==> src/rtl/fp_pool_tree.sv <==
// Streaming max/min pooling reducer for sign-magnitude floating-point windows.
// Binary comparator tree with one register level per stage, argmax/argmin index and stall-based back-pressure.
module fp_pool_tree #(
    parameter int DATA_WIDTH = 32,
    parameter int NUM_IN = 9,
    localparam int IDX_W = $clog2(NUM_IN)
) (
    input  logic                         clk,
    input  logic                         rst,
    input  logic [NUM_IN*DATA_WIDTH-1:0] Data_In,
    input  logic                         Mode_In,
    input  logic                         Valid_In,
    output logic                         Ready_Out,
    output logic [DATA_WIDTH-1:0]        Data_Out,
    output logic [IDX_W-1:0]             Index_Out,
    output logic                         Valid_Out,
    input  logic                         Ready_In
);

    localparam int L = $clog2(NUM_IN);

    function automatic int survivors(input int level);
        int n;
        n = NUM_IN;
        for (int k = 0; k < level; k++) n = (n + 1) / 2;
        return n;
    endfunction

    // Maps sign-magnitude to a key whose unsigned order matches the numeric order (-0 < +0).
    function automatic logic [DATA_WIDTH-1:0] order_key(input logic [DATA_WIDTH-1:0] x);
        return x[DATA_WIDTH-1] ? ~x : (x | {1'b1, {(DATA_WIDTH-1){1'b0}}});
    endfunction

    logic stall;

    assign stall     = Valid_Out & ~Ready_In;
    assign Ready_Out = ~stall;

    genvar j, p;
    generate
        for (j = 0; j < L; j++) begin : lvl
            localparam int NI = survivors(j);
            localparam int NO = survivors(j + 1);

            logic [DATA_WIDTH-1:0] in_val  [NI];
            logic [IDX_W-1:0]      in_idx  [NI];
            logic                  in_mode;
            logic                  in_valid;
            logic [DATA_WIDTH-1:0] win_val [NO];
            logic [IDX_W-1:0]      win_idx [NO];
            logic [DATA_WIDTH-1:0] val_q   [NO];
            logic [IDX_W-1:0]      idx_q   [NO];
            logic                  valid_q;

            if (j == 0) begin : g_src
                for (p = 0; p < NI; p++) begin : g_el
                    assign in_val[p] = Data_In[p*DATA_WIDTH +: DATA_WIDTH];
                    assign in_idx[p] = IDX_W'(p);
                end
                assign in_mode  = Mode_In;
                assign in_valid = Valid_In & Ready_Out;
            end else begin : g_src
                for (p = 0; p < NI; p++) begin : g_el
                    assign in_val[p] = lvl[j-1].val_q[p];
                    assign in_idx[p] = lvl[j-1].idx_q[p];
                end
                assign in_mode  = lvl[j-1].g_mode.mode_q;
                assign in_valid = lvl[j-1].valid_q;
            end

            // Left operand always carries the lower original index, so it keeps ties.
            for (p = 0; p < NO; p++) begin : g_pair
                if (2*p + 1 < NI) begin : g_cmp
                    logic [DATA_WIDTH-1:0] key_a;
                    logic [DATA_WIDTH-1:0] key_b;
                    logic                  take_b;
                    assign key_a      = order_key(in_val[2*p]);
                    assign key_b      = order_key(in_val[2*p+1]);
                    assign take_b     = in_mode ? (key_b < key_a) : (key_b > key_a);
                    assign win_val[p] = take_b ? in_val[2*p+1] : in_val[2*p];
                    assign win_idx[p] = take_b ? in_idx[2*p+1] : in_idx[2*p];
                end else begin : g_pass
                    assign win_val[p] = in_val[2*p];
                    assign win_idx[p] = in_idx[2*p];
                end
            end

            always_ff @(posedge clk or negedge rst) begin
                if (!rst) begin
                    valid_q <= 1'b0;
                    for (int k = 0; k < NO; k++) begin
                        val_q[k] <= '0;
                        idx_q[k] <= '0;
                    end
                end else if (!stall) begin
                    valid_q <= in_valid;
                    for (int k = 0; k < NO; k++) begin
                        val_q[k] <= win_val[k];
                        idx_q[k] <= win_idx[k];
                    end
                end
            end

            // The last level has no successor, so its mode bit is not kept.
            if (j < L - 1) begin : g_mode
                logic mode_q;
                always_ff @(posedge clk or negedge rst) begin
                    if (!rst) begin
                        mode_q <= 1'b0;
                    end else if (!stall) begin
                        mode_q <= in_mode;
                    end
                end
            end
        end
    endgenerate

    assign Data_Out  = lvl[L-1].val_q[0];
    assign Index_Out = lvl[L-1].idx_q[0];
    assign Valid_Out = lvl[L-1].valid_q;

endmodule

==> config.mk <==
export PLATFORM = asap7
export DESIGN_NAME = fp_pool_tree
export DESIGN_NICKNAME = d
export VERILOG_FILES = /design/src/rtl/fp_pool_tree.sv
export SDC_FILE = /design/constraint.sdc
export NUM_CORES = 1
export LEC_CHECK = 0
export BUFFER_PORTS_ARGS = -buffer_cell BUFx4_ASAP7_75t_R
export CORE_MARGIN = 2.5
export CORE_UTILIZATION = 45
export CORNER = TC
export DETAILED_ROUTE_END_ITERATION = 12
export GPL_TIMING_DRIVEN = 1
export PLACE_DENSITY = 0.68
export SYNTH_ARGS = -nofsm -noshare
export SYNTH_HDL_FRONTEND = slang
export SYNTH_SLANG_ARGS = --single-unit
==> constraint.sdc <==
# times in ps, capacitances in fF
create_clock -name clk -period 1080 [get_ports clk]
set_clock_uncertainty 20 [all_clocks]
set_input_delay 0 -clock clk [delete_from_list [all_inputs] [get_ports clk]]
set_output_delay 0 -clock clk [all_outputs]
set_load 2 [all_outputs]
# Word-level counts from Yosys, hierarchy flattened
# Index checks and enable logic that the tools add are counted.
# totals
regBits,394
inputBits,293
out_inout_bits,38
elab_cells,105
# classes
order_cmp,16
n_mux,40
n_bitwise,20
# op_table
cell,count
2-to-1 mux 32 bit,24
inverter 32 bit,16
greater-than comparator 32 bit,8
< comparator 32 bit,8
2-to-1 mux 4 bit,4
2-to-1 mux 1 bit,12
AND 1 bit,2
inverter 1 bit,2

# Depth between registers and ports, before layout
# Gate-level depths: netlist (run 1).
# depth
word_depth,5
mapped_depth,15
depth_no_buf,9

# Worst setup path before layout (run 1)
# No wires, ideal clock.
# synth_path
path_kind,reg-to-reg
startpoint,register lvl[1].val_q[95] (netlist name)
endpoint,register lvl[2].idx_q[4] (netlist name)
setup_time_ps,27.9
arrival_time_ps,418.1
required_time_ps,1032.1
setup_slack_ps,614.0
path_stages_with_launch,15
n_path_buf,6
period_less_slack_ps,466.0
cell_sequence,DFFASRHQNx1 BUFx4f BUFx4f BUFx3 BUFx4f XNOR2x2 AND2x2 OAI21x1 AO31x2 AO21x1 AND4x1 BUFx2 BUFx3 AOI211x1 NOR3x1
# synth_between
elab_chain_len,5
word_cells_on_any_way,6
classes_between,2 x order compare; 3 x mux; 1 x bitwise
# synth_rtl
item,line_no,source
from (decl),51,logic [DATA_WIDTH-1:0] val_q [NO];
"from (signal, indexed assignment)",98,val_q[k] <= win_val[k];
inverter 32 bit,31,"return x[DATA_WIDTH-1] ? ~x : (x | {1'b1, {(DATA_WIDTH-1){1'b0}}});"
2-to-1 mux 32 bit (*),31,
greater-than comparator 32 bit or < comparator 32 bit (tied branches),79,assign take_b = in_mode ? (key_b < key_a) : (key_b > key_a);
2-to-1 mux 1 bit (*),79,
2-to-1 mux 4 bit (*),81,assign win_idx[p] = take_b ? in_idx[2*p+1] : in_idx[2*p];
"to (signal, indexed assignment)",99,idx_q[k] <= win_idx[k];
to (decl),52,logic [IDX_W-1:0] idx_q [NO];
# Mark *: on every way between the ends. The rest lies on a longest branch, timed or not.
# A chain may end at the register's enable or synchronous reset.

# Worst setup path in the final report (run 1)
# layout_path
startpoint,register lvl[1].val_q[95] (netlist name)
endpoint,register lvl[2].val_q[61] (netlist name)
# layout_between
elab_chain_len,5
word_cells_on_any_way,6
classes_between,2 x order compare; 3 x mux; 1 x bitwise
# layout_rtl
item,line_no,source
inverter 32 bit,31,
2-to-1 mux 32 bit (*),31,
greater-than comparator 32 bit or < comparator 32 bit (tied branches),79,
2-to-1 mux 1 bit (*),79,
2-to-1 mux 32 bit (*),80,assign win_val[p] = take_b ? in_val[2*p+1] : in_val[2*p];
"to (signal, indexed assignment)",98,
to (decl),51,
# Marks and branches as above.

==> flow_summary.toml, run 1 <==
[drt]
wl_per_cell_um = 2.466
drc = 0
drtPass1Iterations = 5
detail-route-antenna-nets = 0
via_count = 42620
drtIter0Drc = 1280
via_per_inst = 7.604
routed_wl_mm = 13.82

[run]
max_cap_viol_count = 0

[timing]
tightest_slew_ps = 301.7
hold_viol_final = 0
tns_ps = 0
fmax_ghz = 1.401
finalSetupViolCount = 0
relSlewSlack_pct = 5.734
rsz0062_at_grt = "no"
drv_slew = 0
min_period_over_period_pct = 66.07
period_minus_slack_ps = 713.6

[floorplan]
placementRows = 123
die_y_um = 38.65
ioPinCount = 331
initial_core_util_pct = 45.67
core_area_um2 = 1115
die_area_um2 = 1493
chipWidth_um = 38.65

[clocking]
clk_path_buf_depth = 3
clkTransAtPathRegs_ps = 18
htreeDepth = 1
cts_sinks = 377
hold_buffers = 880
cts_root_buf = "BUFx8"
cts_tree = "built"
clkLatencyLatePin_ps = 99
numCtsBuffers = 24
cts_setup_buffers = 0

[setup_path]
worstSetupStartpointType = "register"
crit_required_ps = 1131
reg2reg_to = "lvl[2].val_q[61]"
r2r_start = "lvl[1].val_q[95]"
crit_fanout = 42
endpoint = "lvl[2].val_q[61]"
reg2reg_setup_slack_ps = 366
cp_data_arrival_time_ps = 765
crit_start = "lvl[1].val_q[95]"
worstRegToRegCells = 10
criticalPathCategory = "reg -> reg"
cp-end-kind = "register"

[pwr]
powerDensity_nw_per_um2 = 5530
peakVddDrop_mv = 2.679
p_leak_nw = 465.0

[yosys]
ys_types = 52
yosys_warnings = 1
synth_top_area_share_pct = 28.05
ys_seq_area_share_pct = 28.05
synthCells = 3610
synth_area_um2 = 509.4
ys_seq_elements = 377
synth_top_cell_by_area = "DFFASRHQNx1"
avgSynthCellArea_um2 = 0.1411
async_flop_share_pct = 100.0
yosys-top-cells-area = "DFFASRHQNx1, XNOR2x2, XOR2x2"
ys.flop_type = "DFFASRHQNx1"

[hold_path]
holdCritPathClass = "in -> reg"
hp-start = "Data_In[30]"

[placed_design]
gp_congestion = 0.5890
post_dp_cell_area_um2 = 546.9
hpwl_mm = 9.612
io_buffers = 330

[layout]
multi_input_area_um2 = 330.3
fill_cells = 5583
area_growth_pct = 27.18
fin_util_pct = 58.08
drive_gt1_share_pct = 54.88
final_cell_mix = "BUFx2, DFFASRHQNx1, TIEHIx1"
num_antenna_cells = 0
final_area_um2 = 647.8
nets = 5572
regArea_um2 = 142.9
final_common_cell = "BUFx2"

[global_route]
grt-ovfl-total = 0
grt_use_total_pct = 10.35
grt_pass1_wl_mm = 20.24
grt_max_degree = 192
grt_pass1_vias = 36550

[outcome]
outcome = "completed"
power breakdown:
group          total, mW  leakage (nW)  internal (mW)  switching [mW]
Clock              0.333          14.8          0.173           0.160
Sequential         0.922          67.8          0.661           0.261
Combinational       2.33           382           1.24            1.09
Total               3.58           465           2.07            1.51
routing by layer:
| metal | up-vias | track usage [%] | part of all wire [%] | routed length, um |
|---|---|---|---|---|
| M7 | - | 0 | 0 | 0 |
| M2 | 23680 | 24.37 | 36 | 5029 |
| M4 | 302 | 2.345 | 10 | 1399 |
| M5 | 2 | 2.033 | 3.5 | 477 |
| M1 | 15910 | - | - | - |
| M3 | 2729 | 21.43 | 50 | 6913 |
| M6 | 0 | 0 | 0 | 0 |
through the flow:
step / worst slack, ps / std cells / hold WS [ps] / total power [mW]
2_1_floorplan: 614.0 / 3986 / -41.16 / 2.791
3_5_place_dp: 379.6 / 4344 / 6.589 / 3.039
4_1_cts: 375.2 / 5268 / -45.29 / 3.508
6_report: 366.4 / 5605 / 4.044 / 3.583
3_3_place_gp: 386.3 / 4343 / 5.296 / 3.021
5_1_grt: 349.5 / 5605 / 0.4933 / 3.705
synth_stat cells, types with 43 or more instances:
| cell | number |
|---|---|
| AND2x2 | 331 |
| AND3x1 | 187 |
| AO21x1 | 166 |
| AO221x1 | 134 |
| AO22x1 | 80 |
| AOI211x1 | 77 |
| AOI21x1 | 94 |
| AOI22x1 | 75 |
| BUFx2 | 232 |
| BUFx3 | 55 |
| DFFASRHQNx1 | 377 |
| INVx1 | 254 |
| NAND2x1 | 129 |
| NOR2x1 | 78 |
| OA211x2 | 191 |
| OA21x2 | 69 |
| OAI21x1 | 47 |
| OAI22x1 | 43 |
| OR2x2 | 45 |
| OR3x1 | 46 |
| XNOR2x2 | 292 |
| XOR2x2 | 249 |
cell families after synthesis:
kind of cell             Yosys count  synth area share, %
AO/OA/AOI/OAI                   1125                29.02
AND/OR/NAND/NOR                  989                18.41
buffers and inverters            565                7.092
XOR/XNOR                         549                17.31
flip-flops                       377                28.05
adder cells (fa/ha/maj)            4               0.1030
other                              1             0.008586
final cells by class:
type                            instances  area share, %
Inverter                              255          1.731
Multi-Input combinational cell       2667          50.99
Timing Repair Buffer                 1577          19.69
Tie cell                              377          2.545
Sequential cell                       377          22.06
Tap cell                              308          1.386
Clock buffer                           32          1.326
Clock inverter                         12         0.2723
state kept, by name, summed over array words and instances, names as in the netlist:
signal             cells
lvl.idx_q             14
lvl.val_q            320
Data_Out              32
Index_Out              4
Valid_Out              1
lvl.g_mode.mode_q      3
lvl.valid_q            3
critical path, cell delays in order, from the launching register on:
cell         delay [ps]
DFFASRHQNx1         100
BUFx3                76
XNOR2x2              62
OR3x1                37
AO221x1              37
OR4x1                55
AOI21x1              19
OR4x1               104
BUFx3                93
AOI211x1             41
NOR3x1               17
worst min-delay path by stage:
stage                        end  slack (ps)  cells after the start
6_report       lvl[0].val_q[158]           4                      7
5_1_grt        lvl[0].val_q[158]         0.5                      7
4_1_cts        lvl[0].val_q[141]         -45                      4
3_5_place_dp    lvl[1].val_q[14]           7                      1
3_3_place_gp    lvl[0].val_q[14]           5                      1
2_1_floorplan        Data_Out[0]         -41                      0
(Power assumes the default switching activity.)
==> run 2: changes to the inputs <==
--- a/config.mk
+++ b/config.mk
@@ -5,13 +5,14 @@
 export SDC_FILE = /design/constraint.sdc
 export NUM_CORES = 1
 export LEC_CHECK = 0
+export ABC_AREA = 1
 export BUFFER_PORTS_ARGS = -buffer_cell BUFx4_ASAP7_75t_R
 export CORE_MARGIN = 2.5
 export CORE_UTILIZATION = 45
 export CORNER = TC
 export DETAILED_ROUTE_END_ITERATION = 12
 export GPL_TIMING_DRIVEN = 1
-export PLACE_DENSITY = 0.68
+export PLACE_DENSITY = 0.7
 export SYNTH_ARGS = -nofsm -noshare
 export SYNTH_HDL_FRONTEND = slang
 export SYNTH_SLANG_ARGS = --single-unit
==> constraint.sdc (replaced) <==
# times in ps, capacitances in fF
create_clock -name clk -period 587 [get_ports clk]
set_clock_uncertainty 20 [all_clocks]
set_input_delay 0 -clock clk [delete_from_list [all_inputs] [get_ports clk]]
set_output_delay 0 -clock clk [all_outputs]
set_load 2 [all_outputs]
==> run 2 against run 1 <==
Effect of this change: the flow now finishes with violations (slew limit); clock power rose by 81%; first-iteration DRC count is 49% lower; power increased by 150%; global-route usage shrank 0.54 points; clock-buffer cell count unchanged; routed wire length about the same; via count fell by 0.27%; non-clock buffer count grew 178; sequential power is 79% higher; sequential share of layout area shrank 1.9 points; synthesized area grew 8.3%.
==> flow_summary.toml, run 2 <==
[outcome]
outcome = "complete, but fails checks"
violations = "slew limit"

[clocking]
cts_sinks = 377
numCtsBuffers = 23
clk_path_buf_depth = 3
clkTransAtPathRegs_ps = 19
cts_tree = "built"
htreeDepth = 1
cts_setup_buffers = 0
cts_root_buf = "BUFx8"
clkLatencyLatePin_ps = 101

[placed_design]
gp_congestion = 0.5780
hpwl_mm = 9.856
io_buffers = 330
dp.cells = 5050
post_dp_cell_area_um2 = 597.7

[setup_path]
reg2reg_setup_slack_ps = 74
criticalPathCategory = "reg -> reg"
crit_fanout = 67
cp_data_arrival_time_ps = 569
crit_required_ps = 643
reg2reg_to = "lvl[1].val_q[60]"
r2r_start = "lvl[0].val_q[63]"
cp-end-kind = "register"
worstRegToRegCells = 14
worstSetupStartpointType = "register"

[global_route]
grt_use_total_pct = 9.804
grt_max_degree = 130
grt_pass1_vias = 38740
grt_pass1_wl_mm = 20.52
grt-ovfl-total = 0

[yosys]
yosys_warnings = 1
avgSynthCellArea_um2 = 0.1311
synth_area_um2 = 551.9
synthTopCellsByCount = "OAI21x1, NAND2x1, XOR2x2"
synth_top_cell_by_area = "DFFASRHQNx1"
yosys-top-cells-area = "DFFASRHQNx1, OAI21x1, XOR2x2"
synthCells = 4210
ys.flop_type = "DFFASRHQNx1"
async_flop_share_pct = 100.0
ys_seq_area_share_pct = 25.90
ys_seq_elements = 377
synth.most_common_cell = "OAI21x1"
synth_top_area_share_pct = 25.90
ys_types = 27

[timing]
period_minus_slack_ps = 513.0
tightest_slew_ps = 339.2
finalSetupViolCount = 0
rsz0062_at_grt = "no"
hold_viol_final = 0
drv_slew = 25
min_period_over_period_pct = 87.39
fmax_ghz = 1.949
relSlewSlack_pct = -6.012
tns_ps = 0

[layout]
drive_gt1_share_pct = 46.06
fin_util_pct = 58.64
fill_cells = 5951
area_growth_pct = 28.30
final_cell_mix = "BUFx2, OAI21x1, NAND2x1"
num_antenna_cells = 0
regArea_um2 = 142.9
final_common_cell = "BUFx2"
top_register = "lvl.val_q"
final_area_um2 = 708.0
final_cell_count_no_fill = 6470
nets = 6425
largest_register_ffs = 320
multi_input_area_um2 = 374.2

[run]
max_cap_viol_count = 0

[floorplan]
ioPinCount = 331
die_y_um = 40.02
chipWidth_um = 40.02
placementRows = 128
die_area_um2 = 1602
core_area_um2 = 1207
initial_core_util_pct = 45.70

[pwr]
peakVddDrop_mv = 6.154
finalPower_mw = 8.819
p_leak_nw = 505.6
clkPwrFrac_pct = 6.9
comb_power_share_pct = 74.5
seqPwrFrac_pct = 18.7
p_sw_share_pct = 45.36
p_sw_mw = 4.000
powerDensity_nw_per_um2 = 12460
p_int_mw = 4.818

[drt]
via_per_inst = 6.570
detail-route-antenna-nets = 0
routed_wl_mm = 13.81
wl_per_cell_um = 2.134
drtIter0Drc = 654
via_count = 42510
drtPass1Iterations = 4
drc = 0

[hold_path]
holdCritPathClass = "in -> async"
## run 2: routing by layer
layer  GRT usage, %  routed length [um]  vias to the layer above
M7                0                   0                        -
M6                0                   0                        0
M5            2.247                 510                        0
M4            1.843                1037                      335
M3            22.15                7499                     2054
M2            20.86                4763                    23310
M1                -                   -                    16810
## run 2: how the worst max path moves through the flow
stage / from / to / depth (start not counted) / slack, ps
2_1_floorplan: lvl[1].val_q[63] / lvl[2].val_q[53] / 16 / 148
3_3_place_gp: lvl[1].val_q[63] / lvl[2].val_q[45] / 16 / 104
3_5_place_dp: lvl[1].val_q[63] / lvl[2].val_q[46] / 16 / 103
4_1_cts: lvl[1].val_q[63] / lvl[2].val_q[46] / 16 / 101
5_1_grt: lvl[1].val_q[63] / lvl[2].val_q[55] / 16 / 72
6_report: lvl[0].val_q[63] / lvl[1].val_q[60] / 14 / 74
## run 2: final cells by class
cell class / instances / share of cell area [%]
multi-input cells: 3254 / 52.85
flip-flops and latches: 377 / 20.19
repair buffers: 1755 / 19.80
tie cells: 377 / 2.329
inverters: 344 / 2.131
well taps: 321 / 1.322
clock buffers: 32 / 1.172
clock inverters: 10 / 0.2080
## run 2: worst max-delay path, stage by stage (launching register included)
cell	delay [ps]
DFFASRHQNx1	62
BUFx6f	45
XOR2x2	50
XNOR2x2	39
NOR2x1	13
NAND2x1	14
NOR2x1	20
NAND2x1	20
INVx1	16
OAI21x1	14
NAND3x1	15
NAND2x1	15
BUFx6f	38
AND2x2	48
OAI21x1	13
## run 2: repair_timing
item / CTS / global route
setup endpoints to repair: 0 / 0
hold buffers: 1022 / 356
endpoints found under the hold margin: 506 / 79
## run 2: logic make-up (layout without fill, tap and decap cells)
| kind of cell | Yosys count | count (layout) | share of synthesized area [%] |
|---|---|---|---|
| adders and majority gates | 2 | 2 | 0.04756 |
| xor gates and xnor gates | 805 | 805 | 23.39 |
| buffers and inverters | 578 | 2141 | 6.291 |
| other | 1 | 377 | 0.007926 |
| DFF | 377 | 377 | 25.90 |
| AOI/OAI and AO/OA | 1102 | 1102 | 22.58 |
| and+or+nand+nor | 1345 | 1345 | 21.78 |
## run 2: power groups by stage
stage / registers [mW] / clock network (mW) / logic [mW]
final: 1.65 / 0.604 / 6.57
after global routing: 1.67 / 0.629 / 6.86
after CTS: 1.65 / 0.607 / 6.43
after detailed placement: 1.67 / 0 / 6.03
after global placement: 1.67 / 0 / 5.97
after floorplan: 1.54 / 0 / 5.55
## run 2: metrics by stage
| stage | setup WS (ps) | hold WS [ps] |
|---|---|---|
| floorplan | 148.2 | -41.16 |
| global placement | 104.5 | -2.217 |
| detailed placement | 102.7 | -3.184 |
| CTS | 100.6 | -74.41 |
| global route | 71.77 | 3.041 |
| finish | 74.00 | 1.172 |
==> run 3: changes to the inputs <==
--- a/config.mk
+++ b/config.mk
@@ -7,6 +7,7 @@
 export LEC_CHECK = 0
 export ABC_AREA = 1
 export BUFFER_PORTS_ARGS = -buffer_cell BUFx4_ASAP7_75t_R
+export CORE_ASPECT_RATIO = 0.9
 export CORE_MARGIN = 2.5
 export CORE_UTILIZATION = 45
 export CORNER = TC
==> run 3 against run 2 <==
Effect of this change: the flow still finishes with violations (slew limit); sequential power is essentially flat; hold slack gained 1.4 ps; flip-flop and latch count is the same; non-clock buffer count grew 7; register-to-register slack gained 15 ps; design area is essentially flat; routed wire length shrank 0.75%; clock power shrank 2%; setup slack gained 15 ps; critical path type unchanged; largest power group unchanged; highest routed layer unchanged.
==> flow_summary.toml, run 3 (synthesis results as in run 2) <==
[outcome]
outcome = "complete, but fails checks"
violations = "slew limit"

[setup_path]
crit_start = "lvl[0].val_q[95]"
worstSetupStartpointType = "register"
reg2reg_setup_slack_ps = 89
cp-end-kind = "register"
criticalPathCategory = "reg -> reg"
reg2reg_to = "lvl[1].val_q[55]"
cp_data_arrival_time_ps = 557
crit_required_ps = 646
crit_fanout = 67
worstRegToRegCells = 13
r2r_start = "lvl[0].val_q[95]"

[pwr]
clkPwrFrac_pct = 6.7
p_sw_mw = 3.990
powerDensity_nw_per_um2 = 12440
peakVddDrop_mv = 8.071
finalPower_mw = 8.809
p_int_mw = 4.819
p_sw_share_pct = 45.29
comb_power_share_pct = 74.6
p_leak_nw = 507.3
seqPwrFrac_pct = 18.7

[hold_path]
holdCritPathClass = "in -> reg"
whs_path_depth = 5
whs_endpoint = "lvl[0].val_q[159]"
hp-start = "Data_In[63]"

[global_route]
grt-ovfl-total = 0
grt_pass1_vias = 38680
grt_use_total_pct = 9.761
grt_pass1_wl_mm = 20.56
grt_max_degree = 124

[timing]
hold_viol_final = 0
drv_slew = 15
period_minus_slack_ps = 497.5
relSlewSlack_pct = -1.951
fmax_ghz = 2.010
tns_ps = 0
tightest_slew_ps = 326.2
rsz0062_at_grt = "no"
finalSetupViolCount = 0
min_period_over_period_pct = 84.75

[floorplan]
placementRows = 122
ioPinCount = 331
die_area_um2 = 1602
die_y_um = 38.22
core_area_um2 = 1213
initial_core_util_pct = 45.49
chipWidth_um = 41.91

[layout]
final_area_um2 = 708.3
largest_register_ffs = 320
final_common_cell = "BUFx2"
area_growth_pct = 28.36
nets = 6432
num_antenna_cells = 0
drive_gt1_share_pct = 46.10
top_register = "lvl.val_q"
fin_util_pct = 58.39
final_cell_mix = "BUFx2, OAI21x1, NAND2x1"

[placed_design]
hpwl_mm = 9.799
post_dp_cell_area_um2 = 597.6
gp_congestion = 0.5867
io_buffers = 330

[clocking]
cts_root_buf = "BUFx8"
clk_path_buf_depth = 3
cts_sinks = 377
numCtsBuffers = 23
cts_tree = "built"
clkTransAtPathRegs_ps = 18
htreeDepth = 1
cts_setup_buffers = 0
clkLatencyLatePin_ps = 103
hold_buffers = 1019

[drt]
drtIter0Drc = 646
routed_wl_mm = 13.71
via_count = 42840
drc = 0
wl_per_cell_um = 2.122
detail-route-antenna-nets = 0
via_per_inst = 6.632
drtPass1Iterations = 4

[run]
max_cap_viol_count = 0
-- run 3: worst max path at each step --
stage	end	cells after the start
floorplan	lvl[2].val_q[53]	16
global placement	lvl[2].val_q[33]	16
detailed placement	lvl[0].val_q[89]	14
CTS	lvl[2].val_q[34]	16
global route	lvl[2].val_q[36]	16
finish	lvl[1].val_q[55]	13
-- run 3: layout make-up --
| class | count | area (um2) |
|---|---|---|
| sequential | 377 | 142.9 |
| clock buffer | 34 | 8.311 |
| tie | 377 | 16.49 |
| fill | 5880 | 504.8 |
| inverter | 344 | 15.09 |
| timing repair buffer | 1762 | 141.6 |
| multi-input combinational | 3254 | 374.2 |
| clock inverter | 6 | 0.8748 |
| tap | 306 | 8.923 |
-- run 3: critical path, stage by stage (launching register included) --
cell	delay (ps)
DFFASRHQNx1	60
BUFx6f	41
XNOR2x2	57
XOR2x2	31
AND2x2	25
NAND2x1	17
NOR2x1	22
NAND2x1	19
OAI21x1	13
OAI21x1	13
NAND2x1	12
BUFx6f	44
AND2x2	42
OAI21x1	13
-- run 3: layer usage --
layer / wire, um / global-route usage (%) / vias up
M1: - / - / 16830
M5: 545 / 2.232 / 0
M4: 1009 / 1.760 / 350
M3: 7238 / 21.37 / 2003
M2: 4913 / 21.66 / 23670
M7: 0 / 0 / -
M6: 0 / 0 / 0
-- run 3: stage by stage --
stage / cells / worst slack [ps] / hold WS, ps
after detailed placement: 5039 / 102.1 / -1.171
final: 6460 / 89.50 / 2.565
after floorplan: 4586 / 148.2 / -41.16
after CTS: 6098 / 96.64 / -74.07
after global routing: 6460 / 68.01 / 2.586
after global placement: 5039 / 111.2 / 1.168
-- run 3: power by group through the flow --
stage	Combinational, mW	Clock, mW	Sequential (mW)
6_report	6.57	0.590	1.65
5_1_grt	6.87	0.616	1.67
4_1_cts	6.43	0.592	1.65
3_5_place_dp	6.03	0	1.66
3_3_place_gp	5.97	0	1.66
2_1_floorplan	5.55	0	1.54
